## config.mk

```make
export PLATFORM = asap7
export DESIGN_NAME = uart_rx_mv
export DESIGN_NICKNAME = d
export VERILOG_FILES = /design/src/rtl/uart_rx_mv.sv
export SDC_FILE = /design/constraint.sdc
export NUM_CORES = 1
export LEC_CHECK = 0
export BUFFER_PORTS_ARGS = -buffer_cell BUFx2_ASAP7_75t_R
export CAP_MARGIN = 20
export CORE_UTILIZATION = 59
export CORNER = BC
export DETAILED_ROUTE_END_ITERATION = 7
export MAX_ROUTING_LAYER = M5
export PLACE_DENSITY_LB_ADDON = 0.12
export RECOVER_POWER = 100
export SLEW_MARGIN = 20
export SYNTH_ARGS = -nofsm -noshare
export SYNTH_HDL_FRONTEND = slang
export SYNTH_SLANG_ARGS = --single-unit
```

## constraint.sdc

```tcl
# times in ps, capacitances in fF
create_clock -name clk -period 310 [get_ports clk]
set_clock_uncertainty 20 [all_clocks]
set_input_delay 31 -clock clk [delete_from_list [all_inputs] [get_ports clk]]
set_output_delay 31 -clock clk [all_outputs]
set_load 10 [all_outputs]
```

## src/rtl/uart_rx_mv.sv

```systemverilog
// Majority-vote UART receiver with 16x oversampling.
// Decodes 7/8 data bits, optional even/odd parity and 1/2 stop bits, filters
// false starts, flags breaks, and presents each frame through a valid/ready
// holding register with per-frame error flags.
//
// Ports:
//   clk, reset     system clock, synchronous active-high reset
//   tick           16x baud enable, one clk cycle wide
//   rx             asynchronous serial line, idle high
//   d_num          0 = 7 data bits, 1 = 8 data bits
//   s_num          0 = 1 stop bit, 1 = 2 stop bits
//   par            00/11 none, 01 even, 10 odd
//   rx_ready       consumer accepts the held frame
//   data_out       held data byte (bit 7 = 0 in 7-bit mode)
//   rx_valid       held frame available
//   parity_error   parity mismatch for the held frame
//   frame_error    a stop bit sampled low for the held frame
//   break_det      held frame is a break
//   overrun        one-cycle pulse when a completed frame is dropped
//   rx_busy        receiver is not idle
module uart_rx_mv #(
    parameter int unsigned OVERSAMPLE = 16
) (
    input  logic       clk,
    input  logic       reset,
    input  logic       tick,
    input  logic       rx,
    input  logic       d_num,
    input  logic       s_num,
    input  logic [1:0] par,
    input  logic       rx_ready,
    output logic [7:0] data_out,
    output logic       rx_valid,
    output logic       parity_error,
    output logic       frame_error,
    output logic       break_det,
    output logic       overrun,
    output logic       rx_busy
);

    localparam logic [3:0] LastIdx = 4'(OVERSAMPLE - 1);
    localparam logic [3:0] Vote0Idx = 4'd7;
    localparam logic [3:0] Vote1Idx = 4'd8;
    localparam logic [3:0] MidIdx = 4'd9;

    typedef enum logic [2:0] {
        StIdle,
        StStart,
        StData,
        StParity,
        StStop,
        StBrkWait
    } state_e;

    state_e state_q, state_d;

    logic       rx_meta_q, rx_s_q;
    logic [3:0] cnt_q;
    logic [3:0] idx;
    logic       v7_q, v8_q;
    logic       maj;
    logic [2:0] bit_cnt_q;
    logic [7:0] data_q;
    logic       pbit_q;
    logic       ferr_q;
    logic       stop_cnt_q;
    logic       d8_q, s2_q, pen_q, podd_q;

    logic       mid_tick, end_tick;
    logic       last_data, last_stop;
    logic       ferr_fin, perr_fin, brk_fin;
    logic       frame_done;

    logic [7:0] data_out_q;
    logic       valid_q, perr_q, ferr_out_q, brk_q, overrun_q;

    // cnt_q holds the index of the last tick seen, so idx is the index of the current one.
    always_comb begin
        idx       = cnt_q + 4'd1;
        maj       = (v7_q & v8_q) | (v7_q & rx_s_q) | (v8_q & rx_s_q);
        mid_tick  = tick && (idx == MidIdx);
        end_tick  = tick && (idx == LastIdx);
        last_data = (bit_cnt_q == (d8_q ? 3'd7 : 3'd6));
        last_stop = !s2_q || stop_cnt_q;
        // The final stop bit is voted in the completing cycle, so fold it in here.
        ferr_fin  = ferr_q | ~maj;
        perr_fin  = pen_q && ((^data_q ^ pbit_q) != podd_q);
        brk_fin   = ferr_fin && (data_q == 8'h00) && (!pen_q || !pbit_q);
    end

    // State register
    always_ff @(posedge clk) begin
        if (reset) begin
            state_q <= StIdle;
        end else begin
            state_q <= state_d;
        end
    end

    // Next-state logic
    always_comb begin
        state_d = state_q;
        case (state_q)
            StIdle: begin
                if (tick && !rx_s_q) state_d = StStart;
            end
            StStart: begin
                if (mid_tick && maj) begin
                    state_d = StIdle;
                end else if (end_tick) begin
                    state_d = StData;
                end
            end
            StData: begin
                if (end_tick && last_data) state_d = pen_q ? StParity : StStop;
            end
            StParity: begin
                if (end_tick) state_d = StStop;
            end
            StStop: begin
                if (mid_tick && last_stop) state_d = brk_fin ? StBrkWait : StIdle;
            end
            StBrkWait: begin
                if (tick && rx_s_q) state_d = StIdle;
            end
            default: state_d = StIdle;
        endcase
    end

    // FSM outputs
    always_comb begin
        rx_busy    = (state_q != StIdle);
        frame_done = (state_q == StStop) && mid_tick && last_stop;
    end

    // Synchronizer, bit timing and frame assembly
    always_ff @(posedge clk) begin
        if (reset) begin
            rx_meta_q  <= 1'b1;
            rx_s_q     <= 1'b1;
            cnt_q      <= 4'd0;
            v7_q       <= 1'b0;
            v8_q       <= 1'b0;
            bit_cnt_q  <= 3'd0;
            data_q     <= 8'h00;
            pbit_q     <= 1'b0;
            ferr_q     <= 1'b0;
            stop_cnt_q <= 1'b0;
            d8_q       <= 1'b0;
            s2_q       <= 1'b0;
            pen_q      <= 1'b0;
            podd_q     <= 1'b0;
        end else begin
            rx_meta_q <= rx;
            rx_s_q    <= rx_meta_q;
            if (tick) begin
                if (state_q == StIdle) begin
                    if (!rx_s_q) begin
                        // Frame configuration is frozen here for the whole frame.
                        cnt_q      <= 4'd0;
                        d8_q       <= d_num;
                        s2_q       <= s_num;
                        pen_q      <= (par == 2'b01) || (par == 2'b10);
                        podd_q     <= (par == 2'b10);
                        data_q     <= 8'h00;
                        bit_cnt_q  <= 3'd0;
                        stop_cnt_q <= 1'b0;
                        ferr_q     <= 1'b0;
                        pbit_q     <= 1'b0;
                    end
                end else begin
                    cnt_q <= idx;
                    if (idx == Vote0Idx) v7_q <= rx_s_q;
                    if (idx == Vote1Idx) v8_q <= rx_s_q;
                    if (idx == MidIdx) begin
                        case (state_q)
                            StData:   data_q[bit_cnt_q] <= maj;
                            StParity: pbit_q <= maj;
                            StStop:   if (!maj) ferr_q <= 1'b1;
                            default:  ;
                        endcase
                    end
                    if (idx == LastIdx) begin
                        case (state_q)
                            StData:  bit_cnt_q <= bit_cnt_q + 3'd1;
                            StStop:  stop_cnt_q <= 1'b1;
                            default: ;
                        endcase
                    end
                end
            end
        end
    end

    // Holding register and handshake
    always_ff @(posedge clk) begin
        if (reset) begin
            data_out_q <= 8'h00;
            valid_q    <= 1'b0;
            perr_q     <= 1'b0;
            ferr_out_q <= 1'b0;
            brk_q      <= 1'b0;
            overrun_q  <= 1'b0;
        end else begin
            overrun_q <= 1'b0;
            if (frame_done) begin
                if (!valid_q || rx_ready) begin
                    data_out_q <= data_q;
                    perr_q     <= perr_fin;
                    ferr_out_q <= ferr_fin;
                    brk_q      <= brk_fin;
                    valid_q    <= 1'b1;
                end else begin
                    overrun_q <= 1'b1;
                end
            end else if (valid_q && rx_ready) begin
                valid_q <= 1'b0;
            end
        end
    end

    assign data_out     = data_out_q;
    assign rx_valid     = valid_q;
    assign parity_error = perr_q;
    assign frame_error  = ferr_out_q;
    assign break_det    = brk_q;
    assign overrun      = overrun_q;

endmodule

```

# Word-level counts from Yosys, hierarchy flattened
# Cells that the tools add are included.
[classes]
addsub = 2
mux = 39
n_reduce_logical = 46
bitwise_logic = 11
order_cmp = 2
eq_ne = 22
[ops]
columns = ["operator", "n"]
rows = [
  ["3-bit two-way mux", 13],
  ["8-bit two-way mux", 4],
  ["3-bit one-hot mux with 6 select lines", 1],
  ["1-bit two-way mux", 17],
  ["4-bit AND reduction", 4],
  ["1-bit logical AND", 14],
  ["4-bit == test, second input constant", 3],
  ["2-bit inequality test, second input constant", 6],
  ["2-bit nonzero test", 6],
  ["3-bit AND reduction", 3],
  ["8-bit bitwise mux", 1],
  ["8-bit logical NOT", 1],
  ["4-bit two-way mux", 2],
  ["8-bit XOR reduction", 1],
  ["3-bit by 2-bit == test with 1-bit output, second input constant", 2],
  ["3-bit == test, second input constant", 2],
  ["2-bit AND reduction", 3],
  ["6-bit AND reduction", 1],
  ["1-bit logical NOT", 5],
  ["5-bit AND reduction", 1],
  ["4-bit by 1-bit adder with 4-bit output, second input constant", 1],
  ["4-bit by 3-bit == test with 1-bit output, second input constant", 1],
  ["1-bit logical OR", 4],
  ["3-bit by 4-bit < comparator with 1-bit output, second input constant", 1],
  ["other kinds (17)", 25],
]
[totals]
regBits = 42
wordCells = 143
in_bits = 9
output_inout_bits = 14

# Logic depth before layout (Yosys ltp)
# Gate-level depths: netlist of the first run.
[depth]
word_depth = 10
mapped_depth = 11
mapped_depth_nobuf = 7

# Least setup slack after synthesis of the first run
# OpenSTA, ideal clock, no wires.
[synth_timing]
kind = "reg-to-reg"
start = "register state_q[1]"
end = "register data_q[4]"
stages_incl_launch_ff = 12
setup_time_ps = 15.3
period_less_slack_ps = 241.5
path_slack_ps = 68.5
arrival_time_ps = 206.2
t_required_ps = 274.7
n_path_buf = 4
path_cell_list = "DFFHQNx1 > BUFx6f > AND3x1 > BUFx6f > INVx4 > OA21x2 > BUFx6f > OA211x2 > BUFx6f > AO21x1 > OA21x2 > NOR2x2"
[synth_via]
elab_chain_len = 3
word_cells_on_any_way = 7
classes_between = "eq/ne (2); mux (1); reduce/logical (4)"
[synth_lines]
columns = ["element", "line", "source"]
rows = [
  ["from (decl)", "55", "state_e state_q, state_d;"],
  ["from (signal assigned)", "94", "state_q <= StIdle;"],
  ["from (signal assigned)", "96", "state_q <= state_d;"],
  ["3-bit by 2-bit == test with 1-bit output / 3-bit logical NOT (equally long branches)", "176, 157", ""],
  ["2-bit nonzero test (no source line) / 2-bit inequality test (equally long branches)", "n/a", ""],
  ["4-bit AND reduction (no source line)", "n/a", ""],
  ["to (signal, indexed assignment)", "177", "StData: data_q[bit_cnt_q] <= maj;"],
  ["to (decl)", "63", "logic [7:0] data_q;"],
]
# Several ways; a longest one is shown, not always the timed one.
# A chain may end at the register's enable or synchronous reset.

# Final worst setup path of the first run
[layout_timing]
start = "register state_q[0]"
end = "register data_q[4]"
# Same word-level chain as after synthesis.

==> results of run 1 <==
==> cell usage after synthesis, types with 2 or more instances <==
cell type / number
AND2x2: 5
AND3x1: 9
AND4x1: 7
AO21x1: 17
AO33x2: 2
AOI211x1: 2
AOI21x1: 5
BUFx2: 10
BUFx3: 3
BUFx6f: 6
DFFHQNx1: 42
INVx1: 33
NAND2x1: 22
NOR2x1: 9
NOR2x2: 4
OA211x2: 27
OA21x2: 21
OAI21x1: 6
OR2x2: 8
OR3x1: 5
OR4x1: 9
XNOR2x2: 9
XOR2x2: 2
==> area by class of cell <==
type | instances | area, um2
Multi-Input combinational cell | 175 | 18.6
Fill cell | 329 | 17.8
Sequential cell | 42 | 12.2
Timing Repair Buffer | 36 | 2.67
Inverter | 35 | 1.59
Tap cell | 54 | 1.57
Clock buffer | 5 | 0.365
Clock inverter | 3 | 0.248
==> what timing repair did <==
item / in CTS / in global routing
hold endpoints to repair: 16 / 1
gates resized for setup: 0 / 0
hold buffers: 8 / 1
==> cells by family (layout without fill, tap and decap cells) <==
family,Yosys count,count (layout),synth area share [%]
flip-flops,42,42,35.7
XOR/XNOR,11,11,5.15
adder cells (fa/ha/maj),1,1,0.383
AO/OA/AOI/OAI,83,83,26.6
AND/OR/NAND/NOR,80,80,22.1
buffers and inverters,54,79,10.1
==> worst max-delay path by stage <==
| stage | from | end | slack, ps | depth (start not counted) |
|---|---|---|---|---|
| 2_1_floorplan | state_q[1]$_SDFFE_PP0P_ | data_q[4]$_SDFFE_PP0P_ | 69 | 11 |
| 3_3_place_gp | rx_s_q$_SDFF_PP1_ | state_q[0]$_SDFFE_PP0P_ | 58 | 6 |
| 3_5_place_dp | cnt_q[3]$_SDFFE_PP0P_ | parity_error$_SDFFE_PP0P_ | 57 | 6 |
| 4_1_cts | cnt_q[3]$_SDFFE_PP0P_ | parity_error$_SDFFE_PP0P_ | 56 | 6 |
| 5_1_grt | cnt_q[3]$_SDFFE_PP0P_ | parity_error$_SDFFE_PP0P_ | 47 | 6 |
| 6_report | state_q[0]$_SDFFE_PP0P_ | data_q[4]$_SDFFE_PP0P_ | 52 | 7 |
==> layer usage <==
layer  track usage, %  wire (um)  vias to the layer above
M2               19.8        244                     1304
M3               16.6        277                      135
M5               1.91         10                        0
M6                  -          0                        0
M4               2.37         52                       16
M1                  -          -                      980
M7                  -          0                        -
==> critical path, delay by kind of cell (launching register included) <==
family                 cells  cell delay, ps
AOI/OAI and AO/OA          4             106
buffers and inverters      1              15
DFF                        1              62
and+or+nand+nor            2              37
==> cells in the final DEF, fill, tap and decap left out, types with 3 or more instances in the layout <==
master,netlist,final
BUFx2,10,38
BUFx3,3,3
NAND2x1,22,22
OA211x2,27,27
DFFHQNx1,42,42
OAI21x1,6,6
AND4x1,7,7
NOR2x1,9,9
OA21x2,21,21
AND3x1,9,9
OR2x2,8,8
XNOR2x2,9,9
INVx1,33,33
OR3x1,5,5
NOR2x2,4,4
AOI21x1,5,5
AND2x2,5,5
AO21x1,17,17
OR4x1,9,9
==> where the power goes <==
part	leakage, nW	switching [mW]	internal [mW]
clock network	0.397	0.0759	0.0289
logic	17.3	0.161	0.126
registers	6.86	0.0196	0.229
total	24.5	0.257	0.383
==> through the flow <==
stage | total power [mW] | util [%]
after CTS | 0.641 | 67.5
final | 0.641 | 67.6
after global placement | 0.538 | 65.4
after global routing | 0.658 | 67.6
after floorplan | 0.541 | -
after detailed placement | 0.540 | 65.4
==> registers in the layout, summed over array words and instances (netlist names), 3 cells and up <==
register and cells:
state_q 3, cnt_q 4, data_q 8, data_out 8
bit_cnt_q 3
==> flow_summary.toml, run 1 <==
[logic_synthesis]
synth.distinct_cells = 31
synth_async_sr_flop_share_pct = 0
syn-cell-area_um2 = 34.3
syn_area_per_cell_um2 = 0.126
synth_seq_cells = 42
synth_seq_area_share_pct = 35.7
synth_ff_type = "DFFHQNx1"
synth.top_cell.area_share_pct = 35.7
synth.area.top_cells = "DFFHQNx1 36%, OA211x2 9.2%, OA21x2 6.3%, NAND2x1 5.6%, AO21x1 4.3%"
yosysTopAreaCell = "DFFHQNx1"
synth_fp_nets = 280
syn_inst = 271
yosys_warnings = 1

[die]
fp-row-count = 27
coreArea_um2 = 55.1
start_util_pct = 62.2
die_x_um = 9.62
ioPinCount = 23
die_h_um = 9.62
die-area_um2 = 92.6

[global_routing]
grtUsageTotal_pct = 10.9
grt_pass1_wl_um = 992
grt_max_degree = 20
grt-ovfl-total = 0
grt_pass1_vias = 2242

[placement]
dp_cells = 333
place.gp.congestion = 0.540
placed_area_um2 = 36.0
io_buffers = 22
dpl.hpwl_um = 426
detailedPlace.worstSlack_ps = 56.9

[worst_hold_path]
min_to = "rx_meta_q$_SDFF_PP1_"
whs_path_depth = 4
hp-class = "in2reg"
hold_start = "rx"

[finish]
layout.nets = 304
diodes = 0
area_delta_synth_final_pct = 8.72
fin_cells = 350
drive_gt1_share_pct = 42.2
finalInstanceArea_um2 = 37.3

[worst_setup_path]
cpMaxStageDelayCell = "DFFHQNx1"
critPathRequiredTime_ps = 321
slowest_delay_ps = 62
crit_arrival_ps = 269
crit_type = "reg2reg"
start_kind = "flip-flop"
cp_max_fo = 15
critPathMostFrequentCell = "OA21x2"
endpoint_kind = "flip-flop"
reg2reg_slack_ps = 52
worstPathCellList = "AND3x1, INVx4, OA21x2, OA211x2, AO21x1, OA21x2, NOR2x2"
worst_r2r_path_depth = 7
timing.rr.end = "data_q[4]$_SDFFE_PP0P_"
reg2reg_from = "state_q[0]$_SDFFE_PP0P_"

[detailed_routing]
vias_per_cell = 6.96
drc = 0
firstDrtPassIters = 2
drtIter0Drc = 41
final_antenna_net_count = 0
routedWlPerCell_um = 1.67
vias = 2435
drt-total-wl_um = 584

[timing]
fmax_mhz = 3880
max_slew.worst_pin.slew_ps = 69.2
hold_violations = 0
layout_setup_ws_ps = 52.3
setup_viol = 0
maxSlewViolCount = 0
maxSlewHeadroom_pct = 78.4
hold_ws_ps = 4.57
fin_crit_ps = 258
rsz0062_at_grt = "false"
fin_crit_sh_pct = 83.1
final.setup.tns_ps = 0

[clock_network]
numCtsBuffers = 5
clk_path_buf_depth = 2
htree_num_levels = 2
cts_sinks = 42
cts_post_setup_buffers_inserted = 0
path_clk_slew_ps = 32
clk_latency_ps = 41
ctsRootBufferMaster = "BUFx2"
cts_tree = "done"

[status]
status = "finished clean"

[pwr]
vdd_drop_max_v = 0.00502
p_per_area_mw_per_mm2 = 17200
leakage_nw = 24.5

[run]
cap_violations = 0
(Power assumes the default switching activity.)
==> run 2: changes to the inputs <==
--- a/config.mk
+++ b/config.mk
@@ -5,9 +5,10 @@
 export SDC_FILE = /design/constraint.sdc
 export NUM_CORES = 1
 export LEC_CHECK = 0
+export ABC_AREA = 1
 export BUFFER_PORTS_ARGS = -buffer_cell BUFx2_ASAP7_75t_R
 export CAP_MARGIN = 20
-export CORE_UTILIZATION = 59
+export CORE_UTILIZATION = 54
 export CORNER = BC
 export DETAILED_ROUTE_END_ITERATION = 7
 export MAX_ROUTING_LAYER = M5
==> constraint.sdc (replaced) <==
# times in ps, capacitances in fF
create_clock -name clk -period 210 [get_ports clk]
set_clock_uncertainty 20 [all_clocks]
set_input_delay 21 -clock clk [delete_from_list [all_inputs] [get_ports clk]]
set_output_delay 21 -clock clk [all_outputs]
set_load 10 [all_outputs]
==> run 2 against run 1 <==
  * Count of clock-buffer cells in the layout grew 2
  * Critical path depth grew 1
  * Maximum frequency grew 27%
  * Non-clock buffer count grew 33
  * Synthesized area grew 12%
  * Clock power grew 99%
  * First-iteration DRC count shrank 46%
  * Die area grew 18%
  * Cell count grew 29%
  * Combinational power grew 47%
  * Highest routed layer unchanged
==> flow_summary.toml, run 2 <==
[detailed_routing]
final_antenna_net_count = 0
drtIter0Drc = 22
routedWlPerCell_um = 1.42
drc = 0
drt-total-wl_um = 640
vias = 2652
firstDrtPassIters = 3
vias_per_cell = 5.89

[die]
die-area_um2 = 109
fp-row-count = 30
start_util_pct = 56.7
die_x_um = 10.4
ioPinCount = 23
coreArea_um2 = 67.8
die_h_um = 10.4

[timing]
fin_crit_sh_pct = 97.0
maxSlewHeadroom_pct = 69.3
maxSlewViolCount = 0
hold_violations = 0
layout_setup_ws_ps = 6.27
max_slew.worst_pin.slew_ps = 98.3
setup_viol = 0
fin_crit_ps = 204
rsz0062_at_grt = "false"
fmax_mhz = 4910

[worst_setup_path]
worst_r2r_path_depth = 8
timing.rr.end = "data_q[2]$_SDFFE_PP0P_"
crit_start = "state_q[2]$_SDFFE_PP0P_"
reg2reg_slack_ps = 6
crit_type = "reg2reg"
cpMaxStageDelayCell = "DFFHQNx1"
start_kind = "flip-flop"
path_delay_family = "simple AND/OR/NAND/NOR gates"
critPathMostFrequentCell = "NOR2x2"
crit_cells = 8
reg2reg_from = "state_q[2]$_SDFFE_PP0P_"
cp_max_fo = 8
slowest_delay_ps = 50
crit_arrival_ps = 212
endpoint = "data_q[2]$_SDFFE_PP0P_"
critPathRequiredTime_ps = 218
endpoint_kind = "flip-flop"
worstPathCellList = "AND3x4, NOR2x2, NOR2x2, NOR2x2, NAND2x2, BUFx4f, OAI21x1, AOI21x1"
critPathBufInv = 1

[clock_network]
htree_num_levels = 2
numCtsBuffers = 5
clk_path_buf_depth = 2
ctsRootBufferMaster = "BUFx2"
clk_latency_ps = 41
cts_sinks = 42
cts_tree = "done"
path_clk_slew_ps = 30

[logic_synthesis]
synth.distinct_cells = 28
synth_seq_area_share_pct = 31.8
synth.area.top_cells = "DFFHQNx1 32%, AOI21x1 8.5%, NOR2x1 8.2%, INVx1 7.3%, OAI21x1 5.8%"
synth_seq_cells = 42
synth_async_sr_flop_share_pct = 0
syn_inst = 326
syn-cell-area_um2 = 38.5
synth_common_cells = "64 x INVx1, 42 x DFFHQNx1, 36 x NOR2x1"
syn_area_per_cell_um2 = 0.118
synth_ff_type = "DFFHQNx1"
yosysMostFrequentCell = "INVx1"
yosysTopAreaCell = "DFFHQNx1"
yosys_warnings = 1
synth_fp_nets = 335
synth.top_cell.area_share_pct = 31.8

[global_routing]
grt_pass1_wl_um = 1110
grtUsageTotal_pct = 10.0
grt-ovfl-total = 0
grt_pass1_vias = 2629
grt_max_degree = 26

[placement]
io_buffers = 22
detailedPlace.worstSlack_ps = 4.80
dp_cells = 421
dpl.hpwl_um = 511
place.gp.congestion = 0.547

[pwr]
p_per_area_mw_per_mm2 = 21100
vdd_drop_max_v = 0.00537
total_power_mw = 0.971
leakage_nw = 30.9

[finish]
layout.nets = 398
postLayoutCoreUtil_pct = 67.8
final_cell_mix = "63 x INVx1, 44 x BUFx2, 39 x DFFHQNx1, 36 x NOR2x1"
drive_gt1_share_pct = 34.1
final_common_cell = "INVx1"
area_delta_synth_final_pct = 19.6
diodes = 0
fin_cells = 450

[worst_hold_path]
hp-class = "in2reg"

[status]
status = "finished clean"

[run]
cap_violations = 0
run 2: changes by cell type in the layout (fill, tap and decap cells not counted), moves of 7 or more:
cell     previous run  this run
AND2x2              5        12
AOI21x1             5        28
BUFx3               3        28
INVx1              33        63
NAND3x1             1         8
NOR2x1              9        36
OA211x2            27         3
OAI21x1             6        19
OR2x2               8         1
OR4x1               9         2
XNOR2x2             9         2
XOR2x2              2         9
run 2: power by group:
group          switching (mW)  internal [mW]  total [mW]
sequential             0.0131          0.327       0.340
clock                   0.105          0.104       0.209
combinational           0.243          0.179       0.422
run 2: how the worst min path moves through the flow:
| stage | from | to | slack, ps | cells past startpoint |
|---|---|---|---|---|
| 2_1_floorplan | rx | rx_meta_q$_SDFF_PP1_ | 6 | 1 |
| 4_1_cts | par[0] | podd_q$_SDFFE_PP0P_ | 1 | 4 |
| 6_report | par[0] | podd_q$_SDFFE_PP0P_ | 3 | 4 |
| 5_1_grt | par[0] | podd_q$_SDFFE_PP0P_ | 2 | 4 |
| 3_3_place_gp | rx_meta_q$_SDFF_PP1_ | rx_s_q$_SDFF_PP1_ | 11 | 1 |
| 3_5_place_dp | rx_meta_q$_SDFF_PP1_ | rx_s_q$_SDFF_PP1_ | 11 | 1 |
run 2: worst reg2reg max path, stage delays in order, from the launching register on:
cell,delay [ps]
DFFHQNx1,50
AND3x4,31
NOR2x2,13
NOR2x2,13
NOR2x2,11
NAND2x2,13
BUFx4f,20
OAI21x1,11
AOI21x1,8
run 2: kinds of logic (layout without fill, tap and decap cells):
family,count (synthesis),in the layout,share of synthesized area [%]
xor+xnor,11,11,4.59
simple gates,112,112,29.5
buf+inv,78,142,10.2
compound gates,83,83,24.0
flops,42,42,31.8
run 2: layer usage:
layer | routed length, um | share of wire, % | up-vias | track usage (%)
M7 | 0 | 0 | - | -
M6 | 0 | 0 | 0 | -
M4 | 36 | 5.6 | 16 | 1.88
M3 | 331 | 52 | 83 | 16.9
M1 | - | - | 1151 | -
M5 | 12 | 1.9 | 0 | 1.81
M2 | 259 | 40 | 1402 | 16.5
run 2: final cells by class:
| type | instances | area (um2) |
|---|---|---|
| multi-input cells | 206 | 22.5 |
| fillers | 386 | 21.8 |
| flip-flops and latches | 42 | 12.3 |
| repair buffers | 69 | 5.63 |
| inverters | 65 | 2.87 |
| well taps | 60 | 1.75 |
| clock buffers | 7 | 0.875 |
| clock inverters | 1 | 0.0729 |
run 2: stage by stage:
step	setup TNS, ps	hold slack [ps]	cell area [um2]
final	0	3.40	46.0
after global routing	0	2.20	46.0
after CTS	0	1.25	45.7
after detailed placement	0	11.4	43.3
after global placement	0	10.6	43.3
after floorplan	-78.6	5.55	38.8
run 2: timing repair:
action / 4_1_cts / 5_1_grt
setup endpoints to repair: 9 / 12
hold endpoints to repair: 19 / 0
resized for setup: 1 / 3
pin swaps: 0 / 1
hold buffers: 14 / 0
setup buffers: 4 / 3
==> run 3: changes to the inputs <==
--- a/config.mk
+++ b/config.mk
@@ -5,10 +5,9 @@
 export SDC_FILE = /design/constraint.sdc
 export NUM_CORES = 1
 export LEC_CHECK = 0
-export ABC_AREA = 1
 export BUFFER_PORTS_ARGS = -buffer_cell BUFx2_ASAP7_75t_R
 export CAP_MARGIN = 20
-export CORE_UTILIZATION = 54
+export CORE_UTILIZATION = 59
 export CORNER = BC
 export DETAILED_ROUTE_END_ITERATION = 7
 export MAX_ROUTING_LAYER = M5
==> constraint.sdc (replaced) <==
# times in ps, capacitances in fF
create_clock -name clk -period 190 [get_ports clk]
set_clock_uncertainty 20 [all_clocks]
set_input_delay 19 -clock clk [delete_from_list [all_inputs] [get_ports clk]]
set_output_delay 19 -clock clk [all_outputs]
set_load 10 [all_outputs]
==> run 3 against run 2 <==
  * Cell area fell by 1.2%
  * Count of clock-buffer cells in the layout unchanged
  * Maximum frequency fell by 9.0%
  * Clock power grew 11%
  * Wire length grew 13%
  * Highest routed layer unchanged
  * Combinational power increased by 98%
  * Total power rose by 50%
  * Core utilization rose by 15 points
  * Critical endpoint is now state_q[0]$_SDFFE_PP0P_
  * Cell count down 6.9%
  * Critical path depth shrank 2
  * The run now ends with negative setup slack unresolved
  * Critical path type unchanged
  * Non-clock buffer count grew 36
==> flow_summary.toml, run 3 (synthesis results as in run 1) <==
[status]
status = "finished, violations left"
violations = "negative setup slack"

[detailed_routing]
drc = 0
drt-total-wl_um = 720
drtIter0Drc = 65
vias = 2803
routedWlPerCell_um = 1.72
vias_per_cell = 6.69
firstDrtPassIters = 4
final_antenna_net_count = 0

[die]
die-area_um2 = 92.6
die_x_um = 9.62
ioPinCount = 23
die_h_um = 9.62
coreArea_um2 = 55.1
start_util_pct = 62.2
fp-row-count = 27

[pwr]
p_per_area_mw_per_mm2 = 32100
vdd_drop_max_v = 0.0107
total_power_mw = 1.46
leakage_nw = 34.7

[worst_hold_path]
whs_path_depth = 4
hp-class = "in2reg"
hold_start = "reset"

[placement]
dp_cells = 381
io_buffers = 22
placed_area_um2 = 40.5
place.gp.congestion = 0.597
dpl.hpwl_um = 514

[finish]
diodes = 0
drive_gt1_share_pct = 56.2
layout.nets = 373
final_cell_mix = "53 x BUFx3, 42 x BUFx2, 40 x DFFHQNx1, 32 x INVx1, 27 x OA211x2"
postLayoutCoreUtil_pct = 82.4
area_delta_synth_final_pct = 32.5
fin_cells = 419
final_common_cell = "BUFx3"
finalInstanceArea_um2 = 45.4

[timing]
fin_crit_ps = 224
max_slew.worst_pin.slew_ps = 49.9
hold_violations = 0
fmax_mhz = 4470
layout_setup_ws_ps = -33.8
rsz0062_at_grt = "true"
maxSlewViolCount = 0
fin_crit_sh_pct = 118
setup_viol = 32
maxSlewHeadroom_pct = 84.4
hold_ws_ps = 1.48

[global_routing]
grt-ovfl-total = 0
grt_pass1_vias = 2607
grtUsageTotal_pct = 13.1
grt_max_degree = 19
grt_pass1_wl_um = 1170

[clock_network]
cts_sinks = 42
path_clk_slew_ps = 29
clk_latency_ps = 41
cts_tree = "done"
htree_num_levels = 2
clk_path_buf_depth = 2
numCtsBuffers = 5
ctsRootBufferMaster = "BUFx2"

[worst_setup_path]
endpoint = "state_q[0]$_SDFFE_PP0P_"
worstPathCellList = "MAJx2, OR5x1, OA211x2, OR4x1, AO221x1, OA211x2"
timing.rr.end = "state_q[0]$_SDFFE_PP0P_"
critPathMostFrequentCell = "OA211x2"
start_kind = "flip-flop"
cpMaxStageDelayCell = "DFFHQNx1"
crit_arrival_ps = 245
worst_r2r_path_depth = 6
reg2reg_slack_ps = -34
crit_type = "reg2reg"
endpoint_kind = "flip-flop"
critPathRequiredTime_ps = 211
crit_start = "v7_q$_SDFFE_PP0P_"
cp_max_fo = 4
slowest_delay_ps = 44
reg2reg_from = "v7_q$_SDFFE_PP0P_"

[run]
cap_violations = 0
run 3: worst min path at each step:
stage                                     end
finish              bit_cnt_q[1]$_SDFFE_PP0P_
global route        bit_cnt_q[1]$_SDFFE_PP0P_
CTS                 bit_cnt_q[1]$_SDFFE_PP0P_
detailed placement          rx_s_q$_SDFF_PP1_
global placement            rx_s_q$_SDFF_PP1_
floorplan                 ferr_q$_SDFFE_PP0P_
run 3: layout make-up:
class	count	area (um2)
clock buffers	7	0.875
clock inverters	1	0.0729
fillers	262	9.68
inverters	35	1.62
multi-input cells	175	19.1
flip-flops and latches	42	12.3
well taps	54	1.57
repair buffers	105	9.89
run 3: repair_timing:
item | CTS | global route
setup buffers | 8 | 7
endpoints found under the setup margin | 32 | 30
gates resized for setup | 25 | 6
endpoints found under the hold margin | 22 | 0
pin swaps | 29 | 8
hold buffers | 15 | 0
run 3: worst max-delay path, delay by kind of cell (launching register included):
kind                       cells  cell delay (ps)
AOI/OAI and AO/OA              3               74
and+or+nand+nor                2               60
DFF                            1               44
adders and majority gates      1               25
run 3: per-layer routing:
layer	GRT usage, %	share of wire [%]	wire, um	up-vias
M7	-	0	0	-
M6	-	0	0	0
M1	-	-	-	1118
M4	2.51	12	85	23
M2	22.7	37	263	1469
M3	21.1	50	359	193
M5	2.24	1.7	12	0
run 3: metrics by stage:
stage	setup slack, ps	TNS [ps]
3_3_place_gp	-32.6	-540
4_1_cts	-30.9	-455
3_5_place_dp	-36.8	-592
2_1_floorplan	-51.0	-939
5_1_grt	-35.9	-696
6_report	-33.8	-576
run 3: power breakdown:
part	total (mW)	switching (mW)	internal (mW)	leakage, nW
sequential	0.388	0.0149	0.373	6.93
combinational	0.836	0.365	0.471	27.0
clock	0.232	0.117	0.115	0.766
total	1.46	0.497	0.960	34.7
